### config.mk
export PLATFORM = asap7
export DESIGN_NAME = serial_addsub
export DESIGN_NICKNAME = d
export VERILOG_FILES = /design/src/rtl/serial_addsub_pkg.sv /design/src/rtl/serial_addsub_digit.sv /design/src/rtl/serial_addsub.sv
export SDC_FILE = /design/constraint.sdc
export NUM_CORES = 1
export LEC_CHECK = 0
export BUFFER_PORTS_ARGS = -buffer_cell BUFx3_ASAP7_75t_R
export CAP_MARGIN = 20
export CORE_MARGIN = 1
export CORE_UTILIZATION = 47
export CORNER = TC
export DETAILED_ROUTE_END_ITERATION = 8
export GPL_TIMING_DRIVEN = 0
export PLACE_DENSITY = 0.7
export REMOVE_ABC_BUFFERS = 1
export SLEW_MARGIN = 40
export SYNTH_ARGS = -nofsm -noshare
export SYNTH_HDL_FRONTEND = slang
export SYNTH_SLANG_ARGS = --single-unit
### constraint.sdc
# times in ps, capacitances in fF
create_clock -name clk -period 470 [get_ports clk]
set_clock_uncertainty 20 [all_clocks]
set_input_delay 0 -clock clk [delete_from_list [all_inputs] [get_ports clk]]
set_output_delay 0 -clock clk [all_outputs]
set_load 5 [all_outputs]
### src/rtl/serial_addsub_pkg.sv
// Shared definitions for serial_addsub: FSM state encoding and the signed
// saturation limits used by the optional SERIAL_ADDSUB_SAT_EN build.
package serial_addsub_pkg;

    localparam int unsigned SAT_MAX_W = 64;

    typedef enum logic [1:0] {
        IDLE = 2'd0,
        RUN  = 2'd1,
        DONE = 2'd2
    } state_t;

    // Returns 0x7F..F (positive=1) or 0x80..0 (positive=0) for the given
    // width, right-aligned in a SAT_MAX_W vector; callers truncate to width.
    function automatic logic [SAT_MAX_W-1:0] sat_limit(input int unsigned width,
                                                       input logic        positive);
        logic [SAT_MAX_W-1:0] v;
        v = '0;
        for (int i = 0; i < int'(SAT_MAX_W); i++) begin
            if (i < int'(width) - 1) begin
                v[i] = positive;
            end else if (i == int'(width) - 1) begin
                v[i] = ~positive;
            end
        end
        return v;
    endfunction

endpackage

### src/rtl/serial_addsub_digit.sv
// Combinational DIGIT-bit ripple adder used by serial_addsub for one digit
// per cycle; also exposes the carry into its MSB for overflow detection.
module serial_addsub_digit #(
    parameter int DIGIT = 1
) (
    input  logic [DIGIT-1:0] i_a,
    input  logic [DIGIT-1:0] i_b,
    input  logic             i_cin,
    output logic [DIGIT-1:0] o_sum,
    output logic             o_cout,
    output logic             o_cmsb
);

    logic [DIGIT:0] w_c;

    always_comb begin
        w_c    = '0;
        o_sum  = '0;
        w_c[0] = i_cin;
        for (int i = 0; i < DIGIT; i++) begin
            o_sum[i]   = i_a[i] ^ i_b[i] ^ w_c[i];
            w_c[i + 1] = (i_a[i] & i_b[i]) | (w_c[i] & (i_a[i] ^ i_b[i]));
        end
    end

    assign o_cout = w_c[DIGIT];
    assign o_cmsb = w_c[DIGIT-1];

endmodule

### src/rtl/serial_addsub.sv
// Digit-serial add/subtract, LSB digit first, WIDTH/DIGIT cycles per operation.
// Define SERIAL_ADDSUB_SAT_EN to saturate the signed result on overflow.
//
//   state | meaning
//   IDLE  | waiting for start; operands captured on acceptance
//   RUN   | one DIGIT-bit slice added per cycle, result shifted in from the MSB end
//   DONE  | result held; done raised one cycle after entry; leaves when start=0
module serial_addsub
    import serial_addsub_pkg::*;
#(
    parameter int WIDTH = 16,
    parameter int DIGIT = 1
) (
    input  logic             clk,
    input  logic             rst,
    input  logic             start,
    input  logic             sub,
    input  logic [WIDTH-1:0] a,
    input  logic [WIDTH-1:0] b,
    output logic [WIDTH-1:0] out,
    output logic             carry_out,
    output logic             overflow,
    output logic             busy,
    output logic             done
);

    // DIGIT must divide WIDTH; WIDTH is limited to SAT_MAX_W when saturating.
    localparam int            NDIG = WIDTH / DIGIT;
    localparam int            CW   = (NDIG > 1) ? $clog2(NDIG) : 1;
    localparam logic [CW-1:0] LAST = CW'(NDIG - 1);

    state_t           r_state;
    state_t           w_state_next;
    logic [WIDTH-1:0] r_a;
    logic [WIDTH-1:0] r_b;
    logic [WIDTH-1:0] r_out;
    logic             r_carry;
    logic [CW-1:0]    r_count;
    logic             r_carry_out;
    logic             r_overflow;
    logic             r_done;

    logic [DIGIT-1:0] w_sum;
    logic             w_cout;
    logic             w_cmsb;
    logic             w_last;
    logic             w_ovf;
    logic [WIDTH-1:0] w_out_shift;
    logic [WIDTH-1:0] w_out_final;

    serial_addsub_digit #(
        .DIGIT (DIGIT)
    ) u_digit (
        .i_a    (r_a[DIGIT-1:0]),
        .i_b    (r_b[DIGIT-1:0]),
        .i_cin  (r_carry),
        .o_sum  (w_sum),
        .o_cout (w_cout),
        .o_cmsb (w_cmsb)
    );

    assign w_last      = (r_count == LAST);
    assign w_ovf       = w_cmsb ^ w_cout;
    assign w_out_shift = (r_out >> DIGIT) | (WIDTH'(w_sum) << (WIDTH - DIGIT));

`ifdef SERIAL_ADDSUB_SAT_EN
    // Result MSB set on overflow means two positives wrapped negative.
    always_comb begin
        w_out_final = w_out_shift;
        if (w_ovf) begin
            w_out_final = WIDTH'(sat_limit(WIDTH, w_out_shift[WIDTH-1]));
        end
    end
`else
    assign w_out_final = w_out_shift;
`endif

    always_comb begin
        w_state_next = r_state;
        unique case (r_state)
            IDLE:    if (start)           w_state_next = RUN;
            RUN:     if (w_last)          w_state_next = DONE;
            DONE:    if (!start && r_done) w_state_next = IDLE;
            default:                      w_state_next = IDLE;
        endcase
    end

    always_ff @(posedge clk or negedge rst) begin
        if (!rst) begin
            r_state     <= IDLE;
            r_a         <= '0;
            r_b         <= '0;
            r_out       <= '0;
            r_carry     <= 1'b0;
            r_count     <= '0;
            r_carry_out <= 1'b0;
            r_overflow  <= 1'b0;
            r_done      <= 1'b0;
        end else begin
            r_state <= w_state_next;
            // done rises the cycle after results land, so they are settled first
            r_done  <= (r_state == DONE) && (w_state_next == DONE);
            case (r_state)
                IDLE: begin
                    if (start) begin
                        r_a         <= a;
                        r_b         <= sub ? ~b : b;
                        r_out       <= '0;
                        r_carry     <= sub;
                        r_count     <= '0;
                        r_carry_out <= 1'b0;
                        r_overflow  <= 1'b0;
                    end
                end
                RUN: begin
                    r_a     <= r_a >> DIGIT;
                    r_b     <= r_b >> DIGIT;
                    r_carry <= w_cout;
                    if (w_last) begin
                        r_out       <= w_out_final;
                        r_carry_out <= w_cout;
                        r_overflow  <= w_ovf;
                    end else begin
                        r_out   <= w_out_shift;
                        r_count <= r_count + 1'b1;
                    end
                end
                default: ;
            endcase
        end
    end

    assign out       = r_out;
    assign carry_out = r_carry_out;
    assign overflow  = r_overflow;
    assign busy      = (r_state == RUN);
    assign done      = r_done;

endmodule

### asap7_excerpts/config.mk
# Some lines of asap7/config.mk
# A value set with ?= is a default, which the design's own settings replace.
export DONT_USE_CELLS          = *x1p*_ASAP7* *xp*_ASAP7*
export DONT_USE_CELLS          += SDF* ICG*
export IO_PLACER_H             ?= M4
export IO_PLACER_V             ?= M5
export MIN_ROUTING_LAYER       ?= M2
export MIN_CLK_ROUTING_LAYER   ?= M4
export MAX_ROUTING_LAYER       ?= M7
### asap7_excerpts/tech.lef
# Some lines of asap7/lef/asap7_tech_1x_201209.lef
LAYER M1
  TYPE ROUTING ;
  DIRECTION VERTICAL ;
  PITCH 0.036 ;
  WIDTH 0.018 ;
END M1
LAYER M2
  TYPE ROUTING ;
  DIRECTION HORIZONTAL ;
  WIDTH 0.018 ;
  PITCH 0.045 0.036 ;
END M2
LAYER M3
  TYPE ROUTING ;
  DIRECTION VERTICAL ;
  PITCH 0.036 ;
  WIDTH 0.018 ;
END M3
LAYER M4
  TYPE ROUTING ;
  DIRECTION HORIZONTAL ;
  PITCH 0.048 ;
  WIDTH 0.024 ;
END M4
LAYER M5
  TYPE ROUTING ;
  DIRECTION VERTICAL ;
  PITCH 0.048 ;
  WIDTH 0.024 ;
END M5
LAYER M6
  TYPE ROUTING ;
  DIRECTION HORIZONTAL ;
  PITCH 0.064 ;
  WIDTH 0.032 ;
END M6
LAYER M7
  TYPE ROUTING ;
  DIRECTION VERTICAL ;
  PITCH 0.064 ;
  WIDTH 0.032 ;
  TYPE ROUTING ;
  DIRECTION VERTICAL ;
END M7
# Some lines of asap7/lef/asap7sc7p5t_28_R_1x_220121a.lef
SITE asap7sc7p5t
  CLASS CORE ;
  SIZE 0.054 BY 0.270 ;
END asap7sc7p5t
### asap7_excerpts/setRC.tcl
# Some lines of asap7/setRC.tcl
# Resistance in kohm and capacitance in fF, per um of wire. Final timing uses extracted values instead.
set_layer_rc -layer M2 -resistance 4.62311E-02 -capacitance 1.84542E-01
set_layer_rc -layer M3 -resistance 3.63251E-02 -capacitance 1.53955E-01
set_layer_rc -layer M4 -resistance 2.03083E-02 -capacitance 1.89434E-01
set_layer_rc -layer M5 -resistance 1.93005E-02 -capacitance 1.71593E-01
set_layer_rc -layer M6 -resistance 1.18619E-02 -capacitance 1.76146E-01
set_layer_rc -layer M7 -resistance 1.25311E-02 -capacitance 1.47030E-01
set_wire_rc -signal -resistance 3.23151E-02 -capacitance 1.73323E-01
set_wire_rc -clock -resistance 5.13971E-02 -capacitance 1.44549E-01
### asap7_excerpts/cells.lib
/* An excerpt, not the whole library; the values are those that the flow read. Cells: for some kinds
   of gate, the type with the most instances after synthesis of run 1. It also covers part of the
   worst setup path after layout of run 1. Delay tables are given for some arcs of that path. Of an
   arc's conditions, only those that set its delay on the path are kept. Further tables are
   examples, with their first few index points only. Units and nominal conditions, the same in each
   file, are given once. Everything else is left out. */
/* asap7/lib/NLDM/asap7sc7p5t_AO_RVT_TT_nldm_211120.lib.gz */
library (asap7sc7p5t_AO_RVT_TT_nldm_211120) {
  delay_model : table_lookup;
  capacitive_load_unit (1,ff);
  leakage_power_unit : "1pW";
  time_unit : "1ps";
  voltage_unit : "1V";
  nom_temperature : 25;
  nom_voltage : 0.7;
  operating_conditions (PVT_0P7V_25C) {
    process : 1;
    temperature : 25;
    voltage : 0.7;
  }
  power_lut_template (power_template_7x7_x1) {
    variable_1 : input_transition_time;
    variable_2 : total_output_net_capacitance;
  }
  cell (AO22x1_ASAP7_75t_R) {
    area : 0.13122;
    leakage_power () {
      value : 109.675;
    }
    pin (Y) {
      direction : output;
      function : "(A1 * A2) + (B1 * B2)";
      internal_power () {
        related_pin : "B2";
        when : "(!A1 * !A2 * B1)";
        rise_power (power_template_7x7_x1) {
          index_1 ("5, 10");
          index_2 ("0.72, 1.44");
          values ( \
            "0.103749, 0.108001", \
            "0.10092, 0.104738" \
          );
        }
      }
    }
    pin (A1) {
      direction : input;
      capacitance : 0.373286;
    }
    pin (A2) {
      direction : input;
      capacitance : 0.408576;
    }
    pin (B1) {
      direction : input;
      capacitance : 0.396932;
    }
    pin (B2) {
      direction : input;
      capacitance : 0.423442;
    }
  }
}
/* asap7/lib/NLDM/asap7sc7p5t_INVBUF_RVT_TT_nldm_220122.lib.gz */
library (asap7sc7p5t_INVBUF_RVT_TT_nldm_211120) {
  lu_table_template (delay_template_7x7_x1) {
    variable_1 : input_net_transition;
    variable_2 : total_output_net_capacitance;
  }
  cell (INVx1_ASAP7_75t_R) {
    area : 0.04374;
    leakage_power () {
      value : 51.1588;
    }
    pin (Y) {
      direction : output;
      function : "!A";
    }
    pin (A) {
      direction : input;
      capacitance : 0.619928;
    }
  }
  cell (INVx2_ASAP7_75t_R) {
    area : 0.05832;
    pin (Y) {
      direction : output;
      function : "!A";
      timing () {
        related_pin : "A";
        timing_sense : negative_unate;
        timing_type : combinational;
        cell_fall (delay_template_7x7_x1) {
          index_1 ("5, 10, 20, 40, 80, 160, 320");
          index_2 ("1.44, 2.88, 5.76, 11.52, 23.04, 46.08, 92.16");
          values ( \
            "5.72438, 8.12161, 12.8499, 22.1735, 40.862, 78.2716, 153.012", \
            "7.30973, 9.83937, 14.5092, 23.8839, 42.5137, 79.938, 154.639", \
            "9.59509, 12.9774, 18.1067, 27.4291, 46.1422, 83.5147, 158.124", \
            "12.5998, 17.2747, 24.2315, 34.7631, 53.3924, 90.5851, 165.239", \
            "16.4394, 22.9061, 32.6405, 46.77, 67.9027, 104.956, 179.416", \
            "21.1929, 30.1373, 43.4081, 62.7872, 91.71, 134.283, 208.809", \
            "26.7563, 38.9331, 57.5861, 84.5454, 124.127, 182.486, 267.653" \
          );
        }
      }
    }
    pin (A) {
      direction : input;
      capacitance : 1.19281;
    }
  }
}
/* asap7/lib/NLDM/asap7sc7p5t_OA_RVT_TT_nldm_211120.lib.gz */
library (asap7sc7p5t_OA_RVT_TT_nldm_211120) {
  lu_table_template (delay_template_7x7_x1) {
    variable_1 : input_net_transition;
    variable_2 : total_output_net_capacitance;
  }
  cell (OA222x2_ASAP7_75t_R) {
    area : 0.17496;
    pin (Y) {
      direction : output;
      function : "(A1 * B1 * C1) + (A1 * B1 * C2) + (A1 * B2 * C1) + (A1 * B2 * C2) + (A2 * B1 * C1) + (A2 * B1 * C2) + (A2 * B2 * C1) + (A2 * B2 * C2)";
      timing () {
        related_pin : "C1";
        timing_sense : positive_unate;
        timing_type : combinational;
        when : "(A1 * A2 * B1 * B2 * !C2)";
        cell_fall (delay_template_7x7_x1) {
          index_1 ("5, 10, 20, 40, 80, 160, 320");
          index_2 ("1.44, 2.88, 5.76, 11.52, 23.04, 46.08, 92.16");
          values ( \
            "31.5013, 35.271, 41.3761, 51.8092, 71.1018, 108.787, 183.768", \
            "32.96, 36.742, 42.7906, 53.2431, 72.5326, 110.204, 185.186", \
            "36.0312, 39.8127, 45.9034, 56.3594, 75.6608, 113.328, 188.314", \
            "42.7684, 46.5323, 52.6144, 62.9966, 82.2806, 119.96, 194.943", \
            "54.1632, 58.0402, 64.2805, 74.7687, 94.034, 131.758, 206.744", \
            "70.0373, 74.2451, 80.7869, 91.3385, 110.813, 148.822, 223.839", \
            "91.8294, 96.5838, 103.733, 114.998, 134.664, 172.415, 247.532" \
          );
        }
      }
    }
    pin (A1) {
      direction : input;
      capacitance : 0.589071;
    }
    pin (A2) {
      direction : input;
      capacitance : 0.54543;
    }
    pin (B1) {
      direction : input;
      capacitance : 0.544597;
    }
    pin (B2) {
      direction : input;
      capacitance : 0.498912;
    }
    pin (C1) {
      direction : input;
      capacitance : 0.548482;
    }
    pin (C2) {
      direction : input;
      capacitance : 0.515187;
    }
  }
}
/* asap7/lib/NLDM/asap7sc7p5t_SEQ_RVT_TT_nldm_220123.lib */
library (asap7sc7p5t_SEQ_RVT_TT_nldm_220123) {
  power_lut_template (passive_power_template_7x1) {
    variable_1 : input_transition_time;
  }
  cell (DFFASRHQNx1_ASAP7_75t_R) {
    area : 0.37908;
    leakage_power () {
      value : 288.555;
    }
    pin (QN) {
      direction : output;
      function : "IQN";
    }
    pin (CLK) {
      direction : input;
      capacitance : 0.462899;
      internal_power () {
        when : "(!D * !RESETN * !SETN * !QN)";
        rise_power (passive_power_template_7x1) {
          index_1 ("5, 10");
          values ( \
            "0.267014, 0.264108" \
          );
        }
      }
    }
    pin (D) {
      direction : input;
      capacitance : 0.561679;
    }
    pin (RESETN) {
      direction : input;
      capacitance : 0.73979;
    }
    pin (SETN) {
      direction : input;
      capacitance : 1.07945;
    }
    ff (IQN,IQNN) {
      clear : "!SETN";
      clocked_on : "CLK";
      next_state : "!D";
      preset : "!RESETN";
    }
  }
}
---- Word-level counts from Yosys, hierarchy flattened ----
Cells that the tools add are included.
word-level totals
  output and inout bits ................... 20
  bits in registers ....................... 58
  bits of input ports ..................... 36
  logic and storage cells ................. 54
cells by class
  multiplexer cells ....................... 21
  bitwise gates (word level) .............. 8
  reduce and logical (&&, ||, !) cells .... 8
  add/sub/neg operators ................... 1
  equality and inequality tests ........... 7
operator list
  kind                                                   count
  one-hot mux 16 bit (2 select lines)                    3
  two-way mux 16 bit                                     4
  inverter 16 bit                                        1
  bitwise OR 15 x 16 -> 16 bit                           1
  two-way mux 4 bit                                      2
  one-hot mux 4 bit (2 select lines)                     1
  two-way mux 2 bit                                      3
  one-hot mux 1 bit (2 select lines)                     3
  one-hot mux 2 bit (3 select lines)                     1
  AND reduction 3 bit                                    2
  adder 4 x 1 -> 4 bit, second input constant            1
  == test 2 bit, second input constant                   2
  == test 4 bit, second input constant                   1
  two-way mux 1 bit                                      4
  inequality test 2 bit, second input constant           2
  bitwise XOR 1 bit                                      3
  AND 1 bit                                              2
  == test 2 x 1 -> 1 bit, second input constant          1
  logical AND 1 bit                                      2
  zero test 2 bit                                        1
  inequality test 2 x 1 -> 1 bit, second input constant  1
  AND reduction 2 bit                                    1
  nonzero test 2 bit                                     1
  zero test 1 bit                                        1
  bitwise OR 1 bit                                       1

---- Logic depth before layout (Yosys ltp) ----
Gate-level depths: netlist of run 1.
  word-level depth ........................ 6
  gate-level depth with buffers ........... 6

---- By module ----
A second synthesis of run 1 with hierarchy kept.
unflattened totals
  cells, all modules ...................... 265
  area, all modules ....................... 43.944 µm²
modules (own cells, without submodules)
  module               cells each  area each (µm²)  times used  sequential area each (µm²)
  serial_addsub        261         43.521           1           21.987
  serial_addsub_digit  4           0.423            1           0.000

---- Least setup slack after synthesis of run 1 ----
Ideal clock, no wire load.
  path kind ............................... register to register
  from .................................... reg r_state[0]
  to ...................................... reg r_count[2]
  setup time .............................. 28.3 ps
  required time ........................... 421.7 ps
  cell stages (with the launch flop) ...... 6
  period minus slack after synthesis ...... 236.9 ps
  path slack .............................. 233.1 ps
  data arrival time ....................... 188.6 ps
  cells stage by stage .................... DFFASRHQNx1 -> INVx2 -> NAND2x2 -> BUFx2 -> OR4x1 -> OAI21x1
between the ends
  longest elaborated chain between the ends .. 3
  elaborated cells on any way between the ends .. 7
RTL lines
  element                                                                line                  text
  start, declared                                                        serial_addsub.sv:32   state_t r_state;
  start signal, assigned                                                 serial_addsub.sv:100  r_state <= w_state_next;
  == test 2 x 1 -> 1 bit or zero test 2 bit (tied branches)              serial_addsub.sv:103  case (r_state)
  inequality test 2 bit (no line) or nonzero test 2 bit (tied branches)  n/a
  AND reduction 3 bit (no line)                                          n/a
  end signal, assigned                                                   serial_addsub.sv:125  r_count <= r_count + 1'b1;
  end, declared                                                          serial_addsub.sv:38   logic [CW-1:0] r_count;
Parallel ways exist; a longest one is shown, timed or not.
A chain may end at the register's enable or synchronous reset.

---- Worst setup path after layout of run 1 ----
  from .................................... reg r_state[0]
  to ...................................... reg r_b[0]
between the ends
  longest elaborated chain between the ends .. 3
  elaborated cells on any way between the ends .. 6
RTL lines
  element                                                                line                  text
  == test 2 x 1 -> 1 bit or zero test 2 bit (tied branches)              serial_addsub.sv:103
  nonzero test 2 bit (no line) or inequality test 2 bit (tied branches)  n/a
  AND reduction 2 bit (no line)                                          n/a
  end signal, assigned                                                   serial_addsub.sv:107  r_b <= sub ? ~b : b;
  end signal, assigned                                                   serial_addsub.sv:117  r_b <= r_b >> DIGIT;
  end, declared                                                          serial_addsub.sv:35   logic [WIDTH-1:0] r_b;
Parallel ways exist; a longest one is shown, timed or not.

---- Cells and area after synthesis of run 1, for the excerpt's cell types ----
cells by type
  library cell      count  area (µm²)
  DFFASRHQNx1       58     21.987
  INVx1             47     2.056
  AO22x1            31     4.068
  OA222x2           15     2.624
  INVx2             10     0.583
  other types (25)  103    12.233
  total             264    43.550

---- Cell delays on the worst setup path of the routed design of run 1 ----
Loads are pin plus wire capacitance. Wire resistance can move a delay away from a plain table lookup.
launch
  path kind ............................... register to register
  launch clock arrival .................... 60.2 ps
arcs
  library cell  timing arc  transitions  input wire delay (ps)  input transition (ps)  load capacitance (fF)  arc delay (ps)
  DFFASRHQNx1   CLK->QN     rise->rise   0.0                    28.8                   17.91                  135.5
  INVx2         A->Y        rise->fall   2.2                    173.3                  3.18                   32.2
  OA21x2        A1->Y       fall->fall   0.1                    41.3                   31.18                  75.8
  OA222x2       C1->Y       fall->fall   12.6                   129.2                  0.72                   61.9
  INVx1         A->Y        fall->rise   0.1                    14.3                   0.69                   9.8
at the end point
  data arrival time ....................... 390.4 ps
  required time ........................... 494.8 ps
  path slack .............................. 104.4 ps

==> results of run 1 <==
==> metrics by stage <==
| stage | utilization | setup slack [ps] | hold slack, ps | instances |
|---|---|---|---|---|
| final | 0.684 | 104 | 1.78 | 562 |
| after global routing | 0.684 | 88.6 | 0.720 | 562 |
| after CTS | 0.667 | 105 | -18.0 | 548 |
| after detailed placement | 0.569 | 115 | 4.00 | 430 |
| after global placement | 0.564 | 55.8 | 3.32 | 428 |
| after floorplan | - | 93.6 | -41.2 | 303 |
==> sequential cells by signal, summed over array words and instances (netlist names) <==
register   count
r_b           16
carry_out      1
done           1
out           16
r_carry        1
r_count        4
r_state        2
overflow       1
r_a           16
==> cells in the final DEF, fill, tap and decap left out <==
| master | n |
|---|---|
| NAND2x2 | 2 |
| BUFx12 | 1 |
| AOI21x1 | 1 |
| BUFx10 | 2 |
| XNOR2x2 | 16 |
| OA211x2 | 3 |
| AND2x4 | 1 |
| AO21x2 | 9 |
| NAND2x1 | 2 |
| OA222x2 | 15 |
| NOR2x1 | 5 |
| INVx2 | 10 |
| OAI22x1 | 18 |
| OR3x1 | 4 |
| OAI21x1 | 2 |
| INVx4 | 1 |
| FAx1 | 1 |
| INVx1 | 47 |
| AND3x1 | 2 |
| OR4x1 | 2 |
| INVx3 | 4 |
| OA22x2 | 1 |
| AO21x1 | 11 |
| TIEHIx1 | 58 |
| AO32x1 | 1 |
| BUFx8 | 1 |
| DFFASRHQNx1 | 58 |
| BUFx3 | 56 |
| BUFx2 | 123 |
| BUFx16f | 2 |
| OR2x2 | 1 |
| OA21x2 | 1 |
| AO22x1 | 31 |
==> logic make-up (layout without fill, tap and decap cells) <==
group,after synthesis,count (layout),share of synthesized area
AOI/OAI and AO/OA,93,93,0.282
buffers and inverters,76,247,0.106
DFF,58,58,0.505
and+or+nand+nor,19,19,0.0429
xor gates and xnor gates,16,16,0.0589
adders and majority gates,1,1,0.00469
other,1,58,0.00100
==> how the worst max path moves through the flow <==
| stage | to | slack, ps | depth (start not counted) |
|---|---|---|---|
| 2_1_floorplan | r_count[0] | 94 | 5 |
| 3_3_place_gp | r_count[0] | 56 | 5 |
| 3_5_place_dp | r_b[1] | 115 | 4 |
| 4_1_cts | busy | 105 | 4 |
| 5_1_grt | busy | 89 | 4 |
| 6_report | r_b[0] | 104 | 4 |
==> power groups by stage <==
stage	sequential, mW	combinational, mW	clock [mW]
after detailed placement	0.259	0.277	0
after floorplan	0.252	0.213	0
final	0.255	0.305	0.0944
after CTS	0.255	0.301	0.0950
after global placement	0.259	0.266	0
after global routing	0.260	0.321	0.0991
==> tightest hold or removal path: stages <==
cell    delay, ps
BUFx2          15
BUFx3          16
BUFx2          17
AO22x1         19
BUFx2          17
AO21x1         19
==> layout make-up <==
cell class              count  area, um2
fillers                   462       28.5
flip-flops and latches     58       22.0
multi-input cells         129       16.9
repair buffers            174       14.3
inverters                  58       2.71
tie cells                  58       2.54
well taps                  70       2.04
clock buffers              11       1.04
clock inverters             4      0.306
==> timing repair <==
action	in CTS	in global routing
endpoints found under the setup margin	0	0
hold endpoints to repair	98	36
gates resized for setup	0	0
hold buffers	103	12
==> metal layers <==
metal,up-vias,GRT usage
M4,42,0.0210
M1,1308,-
M3,228,0.163
M7,-,0
M6,0,0
M2,1878,0.182
M5,0,0.0337
==> impl_results.md, run 1 <==
* Clk pwr share at 0.144
* Uppermost layer routed: M5
* Worst Hold Class: input port to flop
* Synth top cells by count: DFFASRHQNx1, INVx1, AO22x1
* Reg-to-Reg End: r_b[0]
* Clock latency on the worst-skew pair at 62 ps
* Antenna fix cells at 0
* Power density over cell area at 10,600 mW/mm2
* ANT nets after route at 0
* Final period util at 0.778
* Sum of negative setup slack at 0 ps
* Pint at 0.395 mW
* IO Pins at 56
* Worst-Margin Slew at 173 ps
* Clock-pin slew of the registers on the worst-case setup and hold paths at approximately 30 ps
* CP peak stage delay at 136 ps
* RD Place Congestion at roughly 0.52
* Largest net degree at the start of global routing at a little under 60
* Total gr overflow at 0
* Leakage at 42.7 nW
* Avg Synthesized Cell Area at 0.165 um2
* Mapped Cells at between 200 and 300
* Post-synth ARST share at 1.00
* Max Root-Sink Buffers at 2
* Htree depth at 3
* IO Port Bufs at 55
* Launch point of the worst path: r_state[0]
* Top cells by area, synth: DFFASRHQNx1, AO22x1, OA222x2
* CP startpoint kind: flop
* Sink Count at between 50 and 60
* Vias in the first global route at 3,370
* WL M3 at 422 um
* CP arrival at slightly below 400 ps
* Main synth FF type: DFFASRHQNx1
* Worst Hold End: r_a[4]
* Initial DRC count at between 90 and 100
* Drt drc at 0
* WL final at 860 um
* Global-route wire length before repair at approximately 1500 um
* Power after layout at 0.655 mW
* Critical path class: flop to flop
* Crit-path cells: INVx2, OA21x2, OA222x2, INVx1
* Net Sw Frac at 0.396
* Tot GR Track Use at 0.0813
* Reg power frac at 0.390
* Max_slew headroom at 0.458
* Crit path time final at 366 ps
* Switch Pwr at ~0.26 mW
* Num rows at 35
* Total CTS buffers at 9
* Post-synth cell types at 30
* Dpl cell area at roughly 50 um2
* Status: finished, final reports clean
* Critical Path RT at 495 ps
* Syn. warnings at 1
* RSZ-0062 raised after global routing: no
* Core area at 90.3 um2
* Kind of end point of the critical path: flop
* Vias/cell at 6.15
* Register area share after synthesis at 0.505
* Die W at 11.6 um
* Die Ht at 11.6 um
* Part of the power in combinational logic at 0.466
* CP Buf/Inv Count at 2
* Maximum vdd drop at 3.81 mV
* TritonCTS clock tree: built
* Post-route cell area at approximately 60 um2
* Most frequent cell after synthesis: DFFASRHQNx1
* Post-synthesis register bit count at 58
* CP max stage cell: DFFASRHQNx1
* Root Driver: BUFx2
* Vias post-DR at between 3,000 and 4,000
* M4 WL at 80 um
* Hold Vio Cnt, Final at 0
* Top cell type's share of synthesized area at 0.505
* Max_cap viols at 0
* Drt pass-1 iters at 3
* DP HPWL at 512 um
* DRT M2 WL at 317 um
* Setup-failing EPs final at 0
* Synthesized area at 43.6 um2
* Post-synth top area cell: DFFASRHQNx1
* Slew Limit Fails at 0
* Wire per inst at around 1.5 um
* Reg-to-reg slack, setup at 104 ps
* Worst path top cell family by delay: compound AO/OA/AOI/OAI gates
* Starting Density at 0.482
* Hold Path Depth at 6
* CP max FO at 33
* Worst Reg-to-Reg Cells at 4
* HP Start: a[4]
* Net count, final at between 500 and 600
* P&R area growth vs syn at 41.9%
* Setup bufs post-CTS at 0
* Worst R2R Start: r_state[0]
* FMAX at 2.73 GHz
* Die Area at 135 um2
* Share of layout cells above drive strength 1 at 0.506
(Power assumes the default switching activity.)
==> run 2, diff against run 1 <==
--- a/config.mk
+++ b/config.mk
@@ -12,7 +12,7 @@
 export CORNER = TC
 export DETAILED_ROUTE_END_ITERATION = 8
 export GPL_TIMING_DRIVEN = 0
-export PLACE_DENSITY = 0.7
+export PLACE_DENSITY = 0.72
 export REMOVE_ABC_BUFFERS = 1
 export SLEW_MARGIN = 40
 export SYNTH_ARGS = -nofsm -noshare
==> constraint.sdc (replaced) <==
# times in ps, capacitances in fF
create_clock -name clk -period 334 [get_ports clk]
set_clock_uncertainty 20 [all_clocks]
set_input_delay 0 -clock clk [delete_from_list [all_inputs] [get_ports clk]]
set_output_delay 0 -clock clk [all_outputs]
set_load 5 [all_outputs]
==> impl_results.md, run 2 (synthesis gave the netlist of run 1 again) <==
* Drt pass-1 iters at 6 (+3)
* RD Place Congestion at 0.514 (-0.89%)
* Switch Pwr at 0.369 mW (+42%)
* Reg power frac at 0.377 (-0.013)
* Worst Reg-to-Reg Cells at 5 (+1)
* Sink Count at 58 (unchanged)
* Kind of end point of the critical path: output port
* Die Area at 135 um2 (unchanged)
* Critical Path RT at 314 ps (-181 ps)
* Hold Slack at 3.92 ps (+2.14 ps)
* Worst R2R Start: r_state[1]
* FMAX at ~3.3 GHz
* IO Pins at 56 (unchanged)
* Num rows at 35 (unchanged)
* Global-route wire length before repair at 1460 um (+0.34%)
* Most frequent cells in the layout: BUFx2, DFFASRHQNx1, TIEHIx1, BUFx3, INVx1
* RSZ-0062 raised after global routing: no
* Tot GR Track Use at 0.0817 (+0.000370)
* Total CTS buffers at 9 (unchanged)
* Share of layout cells above drive strength 1 at 0.512 (+0.00595)
* Worst path depth at 3 (-1)
* Starting Density at 0.482 (unchanged)
* Die W at 11.6 um (unchanged)
* Largest net degree at the start of global routing at 59 (unchanged)
* WL final at 886 um (+3.0%)
* Vias in the first global route at 3,242 (-3.8%)
* Crit path to: busy
* P&R area growth vs syn at 42.9%
* Part of the power in combinational logic at 0.483 (+0.017)
* Max_cap viols at 0 (unchanged)
* Die Ht at 11.6 um (unchanged)
* Drt drc at 0 (unchanged)
* Status: finished, final reports clean
* Worst-Margin Slew at 167 ps (-6.58 ps)
* Clk pwr share at 0.140 (-0.004)
* Reg-to-reg slack, setup at 37 ps (-67 ps)
* Pint at 0.564 mW (+43%)
* Clock-pin slew of the registers on the worst-case setup and hold paths at 32 ps (+2 ps)
* Power density over cell area at 15,000 mW/mm2 (+42%)
* Core area at 90.3 um2 (unchanged)
* Hold Vio Cnt, Final at 0 (unchanged)
* Post-route cell area at 62.2 um2 (+0.68%)
* CP peak stage delay at 94 ps (-42 ps)
* TritonCTS clock tree: built
* Htree depth at 3 (unchanged)
* Crit path time final at around 300 ps
* Total gr overflow at 0 (unchanged)
* ANT nets after route at 0 (unchanged)
* Worst path top cell family by delay: flip-flops
* WL M3 at 432 um (+2.4%)
* Worst Hold Class: input port to flop
* Net Sw Frac at 0.396 (-0.000812)
* Vias post-DR at 3,447 (-0.26%)
* Max_slew headroom at 0.479 (+0.0206)
* M4 WL at 86 um (+7.5%)
* Antenna fix cells at 0 (unchanged)
* Launch point of the worst path: r_state[1]
* Slew Limit Fails at 0 (unchanged)
* Clock latency on the worst-skew pair at 63 ps (about the same)
* Crit-path cells: NAND2x2, INVx3, BUFx3
* Wire per inst at 1.56 um (+1.9%)
* Resize count post-CTS at 0 (unchanged)
* CP startpoint kind: flop
* Power after layout at 0.933 mW (+42%)
* Final period util at 0.899
* Leakage at 43.2 nW (+1.2%)
* CP arrival at 280 ps (-110 ps)
* Reg-to-Reg End: r_b[13]
* Most common cell after layout, fill and taps aside: BUFx2
* Setup-failing EPs final at 0 (unchanged)
* IO Port Bufs at 55 (unchanged)
* Initial DRC count at 72 (-27%)
* Max Root-Sink Buffers at 2 (unchanged)
* Maximum vdd drop at 5.43 mV (+42%)
* Root Driver: BUFx2
* Net count, final at 531 (+1.1%)
* DRT M2 WL at 327 um (+3.2%)
* CP max stage cell: DFFASRHQNx1
* CP max FO at 18 (-45%)
* Vias/cell at 6.07 (-1.3%)
* Critical path class: flop to output port
* DP HPWL at 527 um (+2.8%)
* Dpl cell area at 51.4 um2 (unchanged)
* CP Buf/Inv Count at 2 (unchanged)
==> run 2: cell count changes in the layout (fill, tap and decap cells not counted), sizes merged <==
cell	previous run	this run
BUF	185	191
==> run 2: worst reg2reg max path, stage delays in order (launching register included) <==
cell,delay [ps]
DFFASRHQNx1,93
NAND2x2,45
BUFx12,44
BUFx10,33
OA222x2,37
INVx2,8
==> run 2: routing by layer <==
layer  track usage  vias to the layer above  part of all wire
M7               0                        -                 0
M6               0                        0                 0
M5          0.0352                        0             0.045
M4          0.0207                       45             0.097
M3           0.161                      217              0.49
M2           0.186                     1865              0.37
M1               -                     1320                 -
==> run 2: power groups by stage <==
stage / Sequential (mW) / Clock [mW] / Combinational (mW)
floorplan: 0.354 / 0 / 0.299
global placement: 0.364 / 0 / 0.375
detailed placement: 0.365 / 0 / 0.390
CTS: 0.352 / 0.132 / 0.443
global route: 0.358 / 0.138 / 0.471
finish: 0.352 / 0.130 / 0.451
==> run 2: cell type report <==
cell class	count	area [um2]
well taps	70	2.04
flip-flops and latches	58	22.0
repair buffers	180	14.7
fillers	480	28.1
multi-input cells	129	16.9
clock inverters	4	0.321
tie cells	58	2.54
clock buffers	11	1.01
inverters	58	2.71
==> run 2: timing repair <==
action | CTS | global route
endpoints found under the hold margin | 98 | 66
setup buffers | 2 | 0
hold buffers | 102 | 17
endpoints found under the setup margin | 19 | 0
==> run 2: worst min path at each step <==
stage	from	endpoint	slack (ps)	cells after the start
after floorplan	rst	carry_out	-41	0
after CTS	b[3]	r_b[3]	-40	4
final	a[7]	r_a[7]	4	6
after detailed placement	a[15]	r_a[15]	4	2
after global routing	a[11]	r_a[11]	0.2	6
after global placement	a[15]	r_a[15]	4	2
==> run 2: through the flow <==
stage | setup TNS (ps) | cells | worst slack, ps | util
after floorplan | -558 | 303 | -42.4 | -
after global placement | -1904 | 428 | -80.0 | 0.564
after detailed placement | -335 | 430 | -21.4 | 0.569
after CTS | 0 | 549 | 33.6 | 0.669
after global routing | 0 | 568 | 21.8 | 0.689
final | 0 | 568 | 33.8 | 0.689
==> run 3, diff against run 2 <==
--- a/config.mk
+++ b/config.mk
@@ -12,7 +12,7 @@
 export CORNER = TC
 export DETAILED_ROUTE_END_ITERATION = 8
 export GPL_TIMING_DRIVEN = 0
-export PLACE_DENSITY = 0.72
+export PLACE_DENSITY = 0.7
 export REMOVE_ABC_BUFFERS = 1
 export SLEW_MARGIN = 40
 export SYNTH_ARGS = -nofsm -noshare
==> constraint.sdc (replaced) <==
# times in ps, capacitances in fF
create_clock -name clk -period 380 [get_ports clk]
set_clock_uncertainty 20 [all_clocks]
set_input_delay 0 -clock clk [delete_from_list [all_inputs] [get_ports clk]]
set_output_delay 0 -clock clk [all_outputs]
set_load 5 [all_outputs]
==> impl_results.md, run 3 (synthesis gave the netlist of run 1 again) <==
* Most common cell after layout, fill and taps aside: BUFx2
* Vias in the first global route at 3,370 (+3.9%)
* Maximum vdd drop at 4.72 mV (-13%)
* Launch point of the worst path: r_state[0]
* Worst Hold Class: input port to flop
* Critical path class: flop to flop
* Tot GR Track Use at 0.0813 (-0.000370)
* Power density over cell area at 13,100 mW/mm2 (-12%)
* Die Ht at 11.6 um (unchanged)
* RD Place Congestion at 0.518 (+0.90%)
* Total gr overflow at 0 (unchanged)
* Die Area at 135 um2 (unchanged)
* Share of layout cells above drive strength 1 at 0.507 (-0.00495)
* Num rows at 35 (unchanged)
* Hold Path Depth at 6 (unchanged)
* CP max FO at 33 (+15)
* Largest net degree at the start of global routing at 59 (unchanged)
* Kind of end point of the critical path: flop
* RSZ-0062 raised after global routing: no
* Leakage at 42.8 nW (-0.74%)
* CP arrival at 360 ps (+80 ps)
* Status: finished, final reports clean
* Clock latency on the worst-skew pair at 62 ps (about the same)
* Max_slew headroom at 0.488 (+0.00901)
* Net Sw Frac at 0.397 (+0.00123)
* Dpl cell area at 51.4 um2 (unchanged)
* DP HPWL at 512 um (-2.7%)
* ANT nets after route at 0 (unchanged)
* HP Start: a[4]
* Vias/cell at 6.28 (+3.5%)
* Clock-pin slew of the registers on the worst-case setup and hold paths at 31 ps (-2 ps)
* Reg power frac at 0.385 (+0.008)
* Htree depth at 3 (unchanged)
* Setup-failing EPs final at 0 (unchanged)
* CP startpoint kind: flop
* Net count, final at 526 (-0.94%)
* Drt drc at 0 (unchanged)
* Sink Count at 58 (unchanged)
* Max_cap viols at 0 (unchanged)
* Hold Vio Cnt, Final at 0 (unchanged)
* IO Port Bufs at 55 (unchanged)
* Worst Reg-to-Reg Cells at 4 (-1)
* Worst R2R Start: r_state[0]
* IO Pins at 56 (unchanged)
* Worst-Margin Slew at 164 ps (-2.88 ps)
* P&R area growth vs syn at 42.2%
* Core area at 90.3 um2 (unchanged)
* Root Driver: BUFx2
* Max Root-Sink Buffers at 2 (unchanged)
* Vias post-DR at 3,537 (+2.6%)
* Global-route wire length before repair at 1450 um (-0.34%)
* Starting Density at 0.482 (unchanged)
* Fin worst setup slack at 45.4 ps (+11.6 ps)
* Drt pass-1 iters at 4 (-2)
* Critical Path RT at 405 ps (+91 ps)
* Pint at 0.490 mW (-13%)
* Initial DRC count at 104 (+44%)
* Placement Setup Slack at 25.5 ps (+46.9 ps)
* WL final at 873 um (-1.5%)
* Clk pwr share at 0.144 (+0.004)
* Post-route cell area at 61.9 um2 (-0.49%)
* Most frequent cells in the layout: BUFx2, DFFASRHQNx1, TIEHIx1, BUFx3, INVx1
* Antenna fix cells at 0 (unchanged)
* Total CTS buffers at 9 (unchanged)
* Crit path time final at ~330 ps
* Part of the power in combinational logic at 0.471 (-0.012)
* TritonCTS clock tree: built
* Die W at 11.6 um (unchanged)
* Wire per inst at 1.55 um (-0.59%)
* Final period util at 0.881
* Switch Pwr at 0.323 mW (-13%)
* Resize count post-CTS at 0 (unchanged)
* FMAX at 2.99 GHz
* Slew Limit Fails at 0 (unchanged)
-- run 3: cell types whose count changed in the layout (fill, tap and decap cells not counted) --
cell / previous run / this run
BUFx10: 1 / 2
BUFx12f: 1 / 0
BUFx16f: 1 / 2
BUFx2: 127 / 123
BUFx3: 57 / 56
BUFx8: 2 / 1
INVx4: 0 / 1
INVx5: 1 / 0
-- run 3: timing repair --
item                                    in CTS  in global routing
hold buffers                               103                 12
endpoints found under the hold margin       98                 36
setup buffers                                0                  1
endpoints found under the setup margin       0                  1
-- run 3: layout make-up --
type / count / area (um2)
Fill cell: 460 / 28.4
Sequential cell: 58 / 22.0
Multi-Input combinational cell: 129 / 16.9
Timing Repair Buffer: 175 / 14.4
Inverter: 58 / 2.71
Tie cell: 58 / 2.54
Tap cell: 70 / 2.04
Clock buffer: 11 / 1.04
Clock inverter: 4 / 0.306
-- run 3: routing by layer --
layer  track usage  vias up  wire length (um)
M2           0.182     1940               318
M4          0.0210       47                81
M3           0.163      240               431
M6               0        0                 0
M5          0.0337        0                42
M7               0        -                 0
M1               -     1310                 -
-- run 3: final timing paths --
kind,end,slack [ps]
worst max-delay path,r_b[0],45
worst min-delay path,r_a[4],2
worst max register to register,r_b[0],45
worst min register to register,out[0],36
max in group asynchronous,r_a[3],240
min in group asynchronous,r_b[14],13
-- run 3: metrics by stage --
stage          TNS (ps)  hold slack, ps  std cells  utilization  total power, mW
3_3_place_gp       -413            3.32        428        0.564            0.649
2_1_floorplan         0           -41.2        303            -            0.575
5_1_grt               0           0.720        563        0.686            0.842
4_1_cts               0           -18.0        548        0.667            0.805
3_5_place_dp          0            4.00        430        0.569            0.663
6_report              0            2.11        563        0.686            0.813
-- run 3: critical path, cell delays in order (launching register included) --
cell and delay (ps):
DFFASRHQNx1 110, INVx2 27, OA21x2 73, OA222x2 62
INVx1 10
-- run 3: power groups by stage --
stage               clock [mW]  combinational [mW]  sequential (mW)
floorplan                    0               0.263            0.311
global route             0.123               0.401            0.318
global placement             0               0.329            0.320
detailed placement           0               0.343            0.321
CTS                      0.117               0.372            0.316
finish                   0.117               0.383            0.313
